### src/rtl/truth_table_sweeper_pkg.sv
// tt_sweep_pkg: shared types and helpers for the truth-table sweeper.
//   state_t        sweep FSM states
//   TT_ONE_HOT_3   truth-table code of the 3-input exactly-one-hot gate
//   idx_to_inputs  combination index -> {in1,in2,in3}
package tt_sweep_pkg;

    typedef enum logic [2:0] {
        IDLE   = 3'd0,
        APPLY  = 3'd1,
        SETTLE = 3'd2,
        SAMPLE = 3'd3,
        DONE   = 3'd4
    } state_t;

    localparam logic [7:0] TT_ONE_HOT_3 = 8'h16;

    // in1 is the MSB of the index, in3 the LSB, so the mapping is identity.
    function automatic logic [2:0] idx_to_inputs(input logic [2:0] idx);
        return idx;
    endfunction

endpackage

### src/rtl/truth_table_sweeper_timer.sv
// sweep_timer: loadable down-counter with a zero flag, shared by the
// SETTLE and SAMPLE phases of the sweeper.
//   clk       clock, rising edge
//   rst_n     synchronous active-low reset (count -> 0)
//   load      load load_val this cycle (wins over counting)
//   load_val  value to load
//   zero      count is zero
// The counter counts down by one per cycle and parks at zero.
module sweep_timer #(
    parameter int W = 3
) (
    input  logic         clk,
    input  logic         rst_n,
    input  logic         load,
    input  logic [W-1:0] load_val,
    output logic         zero
);

    logic [W-1:0] count;

    always_ff @(posedge clk) begin
        if (!rst_n) begin
            count <= '0;
        end else if (load) begin
            count <= load_val;
        end else if (count != '0) begin
            count <= count - 1'b1;
        end
    end

    assign zero = (count == '0);

endmodule

### src/rtl/truth_table_sweeper.sv
// truth_table_sweeper: drives a 3-input combinational gate through all 8
// input combinations, samples its output after a settle period, assembles
// the 8-bit truth table and compares it with EXPECTED_TT.
//   clk       clock, rising edge
//   rst_n     synchronous active-low reset
//   start     sweep request, taken only in IDLE
//   abort     cancel a running sweep (wins over start)
//   dut_out   gate output, same clock domain
//   in1..in3  gate inputs, {in1,in2,in3} = combination index
//   busy      sweep in progress
//   done      one-cycle completion pulse
//   tt        captured table, tt[i] = out for index i
//   match     tt == EXPECTED_TT, valid from done until next start/abort
//   unstable  some combination gave disagreeing samples this sweep
module truth_table_sweeper
    import tt_sweep_pkg::*;
#(
    parameter logic [7:0] EXPECTED_TT   = TT_ONE_HOT_3,
    parameter int         SETTLE_CYCLES = 4,
    parameter int         NUM_SAMPLES   = 2
) (
    input  logic       clk,
    input  logic       rst_n,
    input  logic       start,
    input  logic       abort,
    input  logic       dut_out,
    output logic       in1,
    output logic       in2,
    output logic       in3,
    output logic       busy,
    output logic       done,
    output logic [7:0] tt,
    output logic       match,
    output logic       unstable
);

    localparam int CNT_MAX = (SETTLE_CYCLES > NUM_SAMPLES) ? SETTLE_CYCLES : NUM_SAMPLES;
    localparam int CW      = $clog2(CNT_MAX + 1);

    // The timer reads zero on the final cycle of a phase, so a phase of
    // length L is loaded with L-1.
    localparam logic [CW-1:0] SETTLE_LOAD = CW'((SETTLE_CYCLES > 0) ? SETTLE_CYCLES - 1 : 0);
    localparam logic [CW-1:0] SAMPLE_LOAD = CW'(NUM_SAMPLES - 1);

    state_t      state;
    logic [2:0]  idx;
    logic [2:0]  drive;
    logic        first;       // current SAMPLE cycle is the first of its combination
    logic        sample_bit;  // first sample of the current combination

    logic          tmr_load;
    logic [CW-1:0] tmr_val;
    logic          tmr_zero;

    assign {in1, in2, in3} = drive;

    // Timer is loaded on APPLY (settle length, or sample length when there
    // is no settle phase) and again on the last SETTLE cycle.
    always_comb begin
        tmr_load = 1'b0;
        tmr_val  = SAMPLE_LOAD;
        case (state)
            APPLY: begin
                tmr_load = 1'b1;
                tmr_val  = (SETTLE_CYCLES == 0) ? SAMPLE_LOAD : SETTLE_LOAD;
            end
            SETTLE: begin
                if (tmr_zero) tmr_load = 1'b1;
            end
            default: ;
        endcase
    end

    sweep_timer #(.W(CW)) u_timer (
        .clk      (clk),
        .rst_n    (rst_n),
        .load     (tmr_load),
        .load_val (tmr_val),
        .zero     (tmr_zero)
    );

    always_ff @(posedge clk) begin
        if (!rst_n) begin
            state      <= IDLE;
            idx        <= 3'd0;
            drive      <= 3'd0;
            busy       <= 1'b0;
            done       <= 1'b0;
            tt         <= 8'h00;
            match      <= 1'b0;
            unstable   <= 1'b0;
            first      <= 1'b0;
            sample_bit <= 1'b0;
        end else begin
            done <= 1'b0;
            if (state != IDLE && abort) begin
                state    <= IDLE;
                idx      <= 3'd0;
                drive    <= 3'd0;
                busy     <= 1'b0;
                tt       <= 8'h00;
                match    <= 1'b0;
                unstable <= 1'b0;
                first    <= 1'b0;
            end else begin
                case (state)
                    IDLE: begin
                        if (start) begin
                            idx      <= 3'd0;
                            drive    <= idx_to_inputs(3'd0);
                            tt       <= 8'h00;
                            match    <= 1'b0;
                            unstable <= 1'b0;
                            busy     <= 1'b1;
                            state    <= APPLY;
                        end
                    end
                    APPLY: begin
                        first <= 1'b1;
                        state <= (SETTLE_CYCLES == 0) ? SAMPLE : SETTLE;
                    end
                    SETTLE: begin
                        if (tmr_zero) state <= SAMPLE;
                    end
                    SAMPLE: begin
                        first <= 1'b0;
                        if (first) begin
                            sample_bit <= dut_out;
                        end else if (dut_out != sample_bit) begin
                            unstable <= 1'b1;
                        end
                        if (tmr_zero) begin
                            // With a single sample the first one is also the last.
                            tt[idx] <= first ? dut_out : sample_bit;
                            if (idx == 3'd7) begin
                                state <= DONE;
                            end else begin
                                idx   <= idx + 3'd1;
                                drive <= idx_to_inputs(idx + 3'd1);
                                state <= APPLY;
                            end
                        end
                    end
                    DONE: begin
                        // Results and the done pulse appear together on exit.
                        done  <= 1'b1;
                        busy  <= 1'b0;
                        match <= (tt == EXPECTED_TT);
                        drive <= 3'd0;
                        idx   <= 3'd0;
                        state <= IDLE;
                    end
                    default: state <= IDLE;
                endcase
            end
        end
    end

endmodule

### config.mk
export PLATFORM = asap7
export DESIGN_NAME = truth_table_sweeper
export DESIGN_NICKNAME = d
export VERILOG_FILES = /design/src/rtl/truth_table_sweeper_pkg.sv /design/src/rtl/truth_table_sweeper_timer.sv /design/src/rtl/truth_table_sweeper.sv
export SDC_FILE = /design/constraint.sdc
export NUM_CORES = 1
export LEC_CHECK = 0
export ABC_AREA = 0
export BUFFER_PORTS_ARGS = -buffer_cell BUFx4_ASAP7_75t_R
export CELL_PAD_IN_SITES_DETAIL_PLACEMENT = 0
export CELL_PAD_IN_SITES_GLOBAL_PLACEMENT = 1
export CORE_MARGIN = 3
export CORE_UTILIZATION = 40
export CORNER = TC
export DETAILED_ROUTE_END_ITERATION = 10
export PLACE_DENSITY = 0.83
export SLEW_MARGIN = 40
export SYNTH_ARGS = -nofsm -noshare
export SYNTH_HDL_FRONTEND = slang
export SYNTH_SLANG_ARGS = --single-unit
### constraint.sdc
# times in ps, capacitances in fF
create_clock -name clk -period 230 [get_ports clk]
set_clock_uncertainty 15 [all_clocks]
set_input_delay 46 -clock clk [delete_from_list [all_inputs] [get_ports clk]]
set_output_delay 46 -clock clk [all_outputs]
set_load 3 [all_outputs]
==> impl_metrics.ini, run 1 <==
[power]
share_comb_of_total_power_pct = 44.4
seqPwrFrac_pct = 40.6
vdd_ir_drop_max_uv = 3040
leakagePower_nw = 28.2
power_density_mw_per_mm2 = 14500
clockPowerShare_pct = 14.9
p_sw_share_pct = 34.1
power_switching_w = 0.000125
p_int_w = 0.000241

[sta]
finalCritPeriodShare_pct = 109
clock.fmax_mhz = 3990
worstMarginPinSlew_ps = 59.3
finalSetupViolations = 15
hold-worst-slack_ps = 8.11
finalHoldViolations = 0
drv_slew = 0
fin_crit_ps = 250
rsz0062_at_grt = yes
slew_headroom_pct = 81.5
finalWorstSetupSlack_ps = -20.5

[cts]
cts_sinks = 23
clockBufferDepth = 2
cts_tree = done
clock_latency_ps = 49
clock-root-buffer = BUFx2
clkTransAtPathRegs_ps = 39
numCtsBuffers = 3
htree_levels = 1

[synthesis]
ys_seq_elements = 23
synth_fp_nets = 156
yosys_most_used_dff = DFFHQNx1
netlist.top_cell.by_area = DFFHQNx1
synth_cell_types = 30
synthCells = 151
synth_area_um2 = 18.8
yosysSeqAreaShare_pct = 35.7
synth_top_cell_area_share_pct = 35.7
synthArstFlopShare_pct = 0
synthTopCellsByArea = DFFHQNx1 (36%), AO21x1 (8.8%), AOI21x1 (5.0%)
yosys_warnings = 1
avgSynthCellArea_um2 = 0.124

[worst_setup_path]
endpoint_kind = flip-flop
cp-start-kind = flip-flop
crit_arrival_ps = 272
reg2reg_from = u_timer.count[2]
critPathRequiredTime_ps = 251
crit_path_max_fanout = 8
crit_path_start = u_timer.count[2]
reg2reg_depth = 5
crit_type = reg2reg

[final_layout]
final_net_count = 209
syn_to_final_growth_pct = 34.3
n_antenna_cell = 0
layout_common_cells = BUFx3 (29), DFFHQNx1 (22), INVx1 (20)
finalNonFillerCells = 251
final_common_cell = BUFx3
layout-drive-gt1-share_pct = 42.4

[route]
drtIter0Drc = 47
drt_pass1_iterations = 4
topRoutingLayerUsed = M5
drt-m2-wl_um = 160
via_count = 1549
route.m3.wl_um = 223
wl_m4_um = 46
wl_per_cell_um = 1.74
via_per_inst = 6.17
drc = 0
wirelength_um = 437
detail-route-antenna-nets = 0

[grt]
track_usage_pct = 3.16
grt_max_degree = 13
grt-ovfl-total = 0
grt_pass1_wl_um = 697
grt_pass1_vias = 1504

[run_status]
status = complete, but fails checks
violations = setup timing

[floorplan]
die_h_um = 12.9
start_util_pct = 42.6
fp-row-count = 24
dieArea_um2 = 165
die_w_um = 12.9
core_area_um2 = 44.1
io_pins = 20

[place]
hpwl_um = 338
place_ws_ps = -17.6
place.gp.congestion = 0.489
port_buffers = 19
dp.cells = 236

[min_path]
hp-start = rst_n
holdPathStages = 2
hold_path.class = in2reg

[flow_run]
maxCapViolCount = 0
-- kinds of logic after synthesis --
group	synth area share, %
buf+inv	12.0
simple gates	25.8
compound gates	24.8
xor+xnor	1.71
flops	35.7
-- repair_timing --
action	CTS	global route
hold buffers	0	0
pin swaps	7	6
setup buffers	9	3
setup endpoints to repair	18	22
hold endpoints to repair	0	0
gates resized for setup	15	9
cloned	1	0
-- final timing paths --
path              slack, ps          endpoint
hold reg to reg          51             tt[4]
setup reg to reg        -20             tt[1]
hold / removal            8  u_timer.count[2]
setup / recovery        -20             tt[1]
-- power by group through the flow --
stage	Combinational, W	Clock, W	Sequential, W
floorplan	0.000114	0	0.000152
global placement	0.000154	0	0.000154
detailed placement	0.000156	0	0.000154
CTS	0.000161	0.0000547	0.000148
global route	0.000169	0.0000567	0.000149
finish	0.000162	0.0000546	0.000148
-- cells in the mapped netlist (2+ instances only) --
| cell type | number |
|---|---|
| BUFx8 | 3 |
| AO21x1 | 19 |
| DFFHQNx1 | 23 |
| AOI21x1 | 8 |
| OA21x2 | 5 |
| AND5x1 | 2 |
| OAI21x1 | 4 |
| NOR2x1 | 3 |
| AO32x1 | 4 |
| OA211x2 | 2 |
| NAND2x1 | 8 |
| OR4x1 | 8 |
| AND3x1 | 5 |
| XOR2x2 | 2 |
| AND4x1 | 4 |
| AND2x2 | 6 |
| INVx1 | 21 |
| BUFx6f | 3 |
| OR3x1 | 9 |
| INVx2 | 2 |
-- state kept, by name (all words and copies together) (netlist names) --
signal / count
state: 3
unstable: 1
first: 1
busy: 1
sample_bit: 1
drive: 3
u_timer.count: 3
tt: 8
match: 1
done: 1
-- worst max-delay path, stage by stage, from the launching register on --
cell      delay, ps
DFFHQNx1         73
NAND3x2          14
OR4x1            41
AO21x2           38
OR4x1            41
AOI21x1          14
-- layer usage --
metal | track usage (%) | vias to the layer above
M1 | - | 628
M2 | 6.76 | 847
M3 | 6.34 | 64
M4 | 1.63 | 10
M5 | 0.513 | 0
M6 | 0 | 0
M7 | 0 | -
-- per-stage QoR --
stage / TNS [ps] / power [W] / util (%) / area (um2)
2_1_floorplan: -210 / 0.000265 / - / 18.9
3_3_place_gp: -124 / 0.000308 / 53.2 / 23.5
3_5_place_dp: -155 / 0.000310 / 53.2 / 23.5
4_1_cts: -209 / 0.000364 / 56.8 / 25.1
5_1_grt: -288 / 0.000375 / 57.2 / 25.2
6_report: -198 / 0.000366 / 57.2 / 25.2
-- area by class of cell --
| cell class | instances | area [um2] |
|---|---|---|
| inverter | 24 | 1.27 |
| clock buffer | 4 | 0.292 |
| timing repair buffer | 56 | 5.70 |
| sequential | 23 | 6.72 |
| tap | 48 | 1.40 |
| multi-input combinational | 96 | 9.86 |
| fill | 238 | 18.9 |
Note: power is estimated with default switching activity, not from simulation.
==> run 2: changes to the inputs <==
--- a/config.mk
+++ b/config.mk
@@ -10,5 +10,4 @@
 export CELL_PAD_IN_SITES_DETAIL_PLACEMENT = 0
 export CELL_PAD_IN_SITES_GLOBAL_PLACEMENT = 1
-export CORE_MARGIN = 3
 export CORE_UTILIZATION = 40
 export CORNER = TC
==> constraint.sdc (replaced) <==
# times in ps, capacitances in fF
create_clock -name clk -period 230 [get_ports clk]
set_clock_uncertainty 15 [all_clocks]
set_input_delay 69 -clock clk [delete_from_list [all_inputs] [get_ports clk]]
set_output_delay 69 -clock clk [all_outputs]
set_load 3 [all_outputs]
==> impl_metrics.ini, run 2 (synthesis gave the netlist of run 1 again) <==
[power]
power_density_mw_per_mm2 = 14200
p_int_w = 0.000267
p_sw_share_pct = 32.9
share_comb_of_total_power_pct = 45.0
seqPwrFrac_pct = 37.1
leakagePower_nw = 34.0
vdd_ir_drop_max_uv = 3660
power_switching_w = 0.000131
clockPowerShare_pct = 17.8

[cts]
htree_levels = 1
clkTransAtPathRegs_ps = 42
clock_latency_ps = 51
numCtsBuffers = 3
cts_tree = done
cts_hold_buf = 0
clock-root-buffer = BUFx2
clockBufferDepth = 2
cts_sinks = 23

[final_layout]
layout-drive-gt1-share_pct = 49.5
final_common_cell = BUFx3
regArea_um2 = 6.72
regMostFlops = tt
n_antenna_cell = 0
nFillCells = 235
largest_reg_flops = 8
final_net_count = 228
multi_input_area_um2 = 10.2
layout_common_cells = BUFx3 (48), DFFHQNx1 (22), BUFx6f (22)
syn_to_final_growth_pct = 49.1
finalInstanceArea_um2 = 28.0

[route]
drt_pass1_iterations = 2
drt-m2-wl_um = 151
wirelength_um = 411
route.m3.wl_um = 215
drtIter0Drc = 4
wl_m4_um = 34
via_per_inst = 5.95
detail-route-antenna-nets = 0
wl_per_cell_um = 1.51
via_count = 1618
drc = 0

[run_status]
violations = setup timing
status = complete, but fails checks

[grt]
grt_pass1_wl_um = 671
grt_max_degree = 14
grt.busiest_layer = M3
grt_util_m4_pct = 2.18
track_usage_pct = 6.71
grt-ovfl-total = 0
m3_usage_pct = 14.4
grt_pass1_vias = 1570
m2_usage_pct = 13.8

[floorplan]
die_w_um = 8.85
core_area_um2 = 45.9
dieArea_um2 = 78.4
fp-row-count = 25
start_util_pct = 40.9
die_h_um = 8.85
io_pins = 20

[place]
placed_area_um2 = 23.6
place.gp.congestion = 0.523
port_buffers = 19
hpwl_um = 300

[worst_setup_path]
crit_arrival_ps = 277
crit_path_max_fanout = 8
cp-start-kind = flip-flop
reg2reg_depth = 5
critPathRequiredTime_ps = 253
crit_type = reg2reg
endpoint_kind = flip-flop

[sta]
clock.fmax_mhz = 3940
finalSetupViolations = 33
finalCritPeriodShare_pct = 110
hold-worst-slack_ps = 29.1
finalHoldViolations = 0
slew_headroom_pct = 82.2
fin_crit_ps = 254
drv_slew = 0
rsz0062_at_grt = yes
finalWorstSetupSlack_ps = -24.1
worstMarginPinSlew_ps = 56.9

[min_path]
hold_path.class = in2reg
holdPathStages = 2

[flow_run]
maxCapViolCount = 0
run 2: cell types whose count changed in the layout (fill, tap and decap cells not counted), sizes merged:
| cell | before | now |
|---|---|---|
| BUF | 60 | 79 |
run 2: power groups by stage:
| stage | Clock, W | Sequential (W) | Combinational (W) |
|---|---|---|---|
| after detailed placement | 0 | 0.000154 | 0.000155 |
| after global placement | 0 | 0.000153 | 0.000154 |
| after global routing | 0.0000743 | 0.000149 | 0.000187 |
| after floorplan | 0 | 0.000152 | 0.000114 |
| after CTS | 0.0000707 | 0.000148 | 0.000165 |
| final | 0.0000710 | 0.000148 | 0.000180 |
run 2: layout make-up:
cell class	instances	area share, %
Clock buffer	4	1.51
Tap cell	50	5.20
Sequential cell	23	24.0
Multi-Input combinational cell	96	36.5
Timing Repair Buffer	75	28.3
Inverter	24	4.53
run 2: layer usage:
layer  share of wire (%)  up-vias
M5                   2.4        0
M3                    52       78
M2                    37      863
M7                     0        -
M6                     0        0
M1                     -      665
M4                   8.3       12
run 2: worst paths after layout:
kind,from,end,slack [ps]
worst min-delay path,rst_n,u_timer.count[2],29
worst min register to register,tt[4],tt[4],52
worst max-delay path,state[2],tt[3],-24
worst max register to register,state[2],tt[3],-24
run 2: critical path, stage by stage (launching register included):
cell and delay [ps]:
DFFHQNx1 80, INVx5 13, OR4x1 39, AO21x2 39, OR4x1 41, AOI21x1 13
run 2: what timing repair did:
item | in CTS | in global routing
resized for setup | 39 | 10
gates cloned | 0 | 1
setup buffers | 20 | 7
endpoints found under the setup margin | 32 | 34
pin swaps | 7 | 8
run 2: per-stage QoR:
stage	TNS, ps	util, %	worst slack (ps)	total power, W	instances
after floorplan	-210	-	-26.7	0.000265	151
after global placement	-118	51.5	-12.8	0.000307	240
after detailed placement	-181	51.5	-18.8	0.000308	240
after CTS	-280	58.6	-20.0	0.000384	264
after global routing	-556	61.0	-26.5	0.000410	272
final	-410	61.0	-24.1	0.000399	272
==> run 3: changes to the inputs <==
CELL_PAD_IN_SITES_DETAIL_PLACEMENT = 1   (was 0)
CELL_PAD_IN_SITES_GLOBAL_PLACEMENT = 2   (was 1)
CORE_UTILIZATION = 33   (was 40)
==> impl_metrics.ini, run 3 (synthesis gave the netlist of run 1 again) <==
[run_status]
status = complete, but fails checks
violations = setup timing

[sta]
hold-worst-slack_ps = 30.3
drv_slew = 0
worstMarginPinSlew_ps = 60.6
fin_crit_ps = 254
tns_ps = -320
rsz0062_at_grt = yes
finalHoldViolations = 0
finalSetupViolations = 25
finalCritPeriodShare_pct = 110
finalWorstSetupSlack_ps = -24.1
slew_headroom_pct = 81.1
clock.fmax_mhz = 3940

[worst_setup_path]
reg2reg_from = state[2]
crit_chain = INVx5, OR4x1, AO21x2, OR4x1, AOI21x1
cp-start-kind = flip-flop
r2r-end = tt[7]
critPathRequiredTime_ps = 251
path_buf_inv = 1
cpMaxStageDelayCell = DFFHQNx1
crit_family = simple AND/OR/NAND/NOR gates
endpoint_kind = flip-flop
max_stage_delay_ps = 78
crit_arrival_ps = 275
reg2reg_depth = 5
cpMostUsedCell = OR4x1
r2r_setup_slack_ps = -24
crit_type = reg2reg
crit_path_max_fanout = 8

[floorplan]
fp-row-count = 27
die_h_um = 9.55
die_w_um = 9.55
start_util_pct = 34.3
dieArea_um2 = 91.1
core_area_um2 = 54.7
io_pins = 20

[route]
drc = 0
drtIter0Drc = 12
detail-route-antenna-nets = 0
via_per_inst = 5.90
wirelength_um = 455
drt_pass1_iterations = 2
wl_per_cell_um = 1.69
via_count = 1588

[grt]
grt-ovfl-total = 0
grt_pass1_vias = 1630
track_usage_pct = 6.57
grt_pass1_wl_um = 755
grt_max_degree = 14

[cts]
htree_levels = 1
clock_latency_ps = 49
clock-root-buffer = BUFx2
cts_tree = done
clkTransAtPathRegs_ps = 40
clockBufferDepth = 2
numCtsBuffers = 3
cts_sinks = 23

[final_layout]
largest_reg_flops = 8
syn_to_final_growth_pct = 44.8
final_net_count = 221
layout-drive-gt1-share_pct = 47.0
n_antenna_cell = 0
layout_common_cells = BUFx3 (41), DFFHQNx1 (22), BUFx6f (22)
nFillCells = 391
final_common_cell = BUFx3
regMostFlops = tt
final_util_pct = 49.7
finalInstanceArea_um2 = 27.2

[min_path]
min_to = u_timer.count[2]
hold_path.class = in2reg
hp-start = rst_n
holdPathStages = 2

[place]
placed_area_um2 = 23.6
place.gp.congestion = 0.523
place_ws_ps = -20.2
hpwl_um = 334
port_buffers = 19

[power]
vdd_ir_drop_max_uv = 4070
power_density_mw_per_mm2 = 14500
leakagePower_nw = 32.7

[flow_run]
maxCapViolCount = 0
## run 3: report_power, final
group          internal (W)  leakage (nW)  total (W)  switching (W)
clock network     0.0000317         0.512  0.0000692      0.0000374
logic             0.0000966          27.1   0.000177      0.0000808
registers          0.000136          5.12   0.000148      0.0000122
## run 3: final cells by class
class,count,area [um2],share of cell area [%]
clock buffers,4,0.423,1.55
multi-input cells,96,9.91,36.4
flip-flops and latches,23,6.72,24.7
repair buffers,68,7.32,26.9
inverters,24,1.27,4.66
well taps,54,1.57,5.78
## run 3: worst reg2reg max path, stage by stage (launching register included)
cell and delay (ps):
DFFHQNx1 78, INVx5 14, OR4x1 39, AO21x2 38, OR4x1 42, AOI21x1 15
## run 3: repair_timing
action / CTS / global route
endpoints found under the setup margin: 30 / 34
pin swaps: 10 / 13
setup buffers: 17 / 5
hold buffers: 0 / 0
gates resized for setup: 42 / 6
hold endpoints to repair: 0 / 0
gates cloned: 1 / 0
## run 3: how the worst max path moves through the flow
stage / from / end / cells after the start
after floorplan: u_timer.count[0] / tt[3] / 5
after global placement: state[1] / tt[3] / 4
after detailed placement: state[1] / tt[7] / 4
after CTS: state[2] / tt[7] / 5
after global routing: u_timer.count[1] / tt[7] / 5
final: state[2] / tt[7] / 5
## run 3: metrics by stage
stage / total power (W) / instances
2_1_floorplan: 0.000265 / 151
3_3_place_gp: 0.000306 / 242
3_5_place_dp: 0.000309 / 242
4_1_cts: 0.000389 / 264
5_1_grt: 0.000408 / 269
6_report: 0.000395 / 269
## run 3: routing by layer
layer	global-route usage [%]	vias to the layer above	routed length, um
M2	13.0	865	175
M5	1.25	0	6
M1	-	652	-
M4	1.75	10	22
M7	0	-	0
M6	0	0	0
M3	15.3	61	250
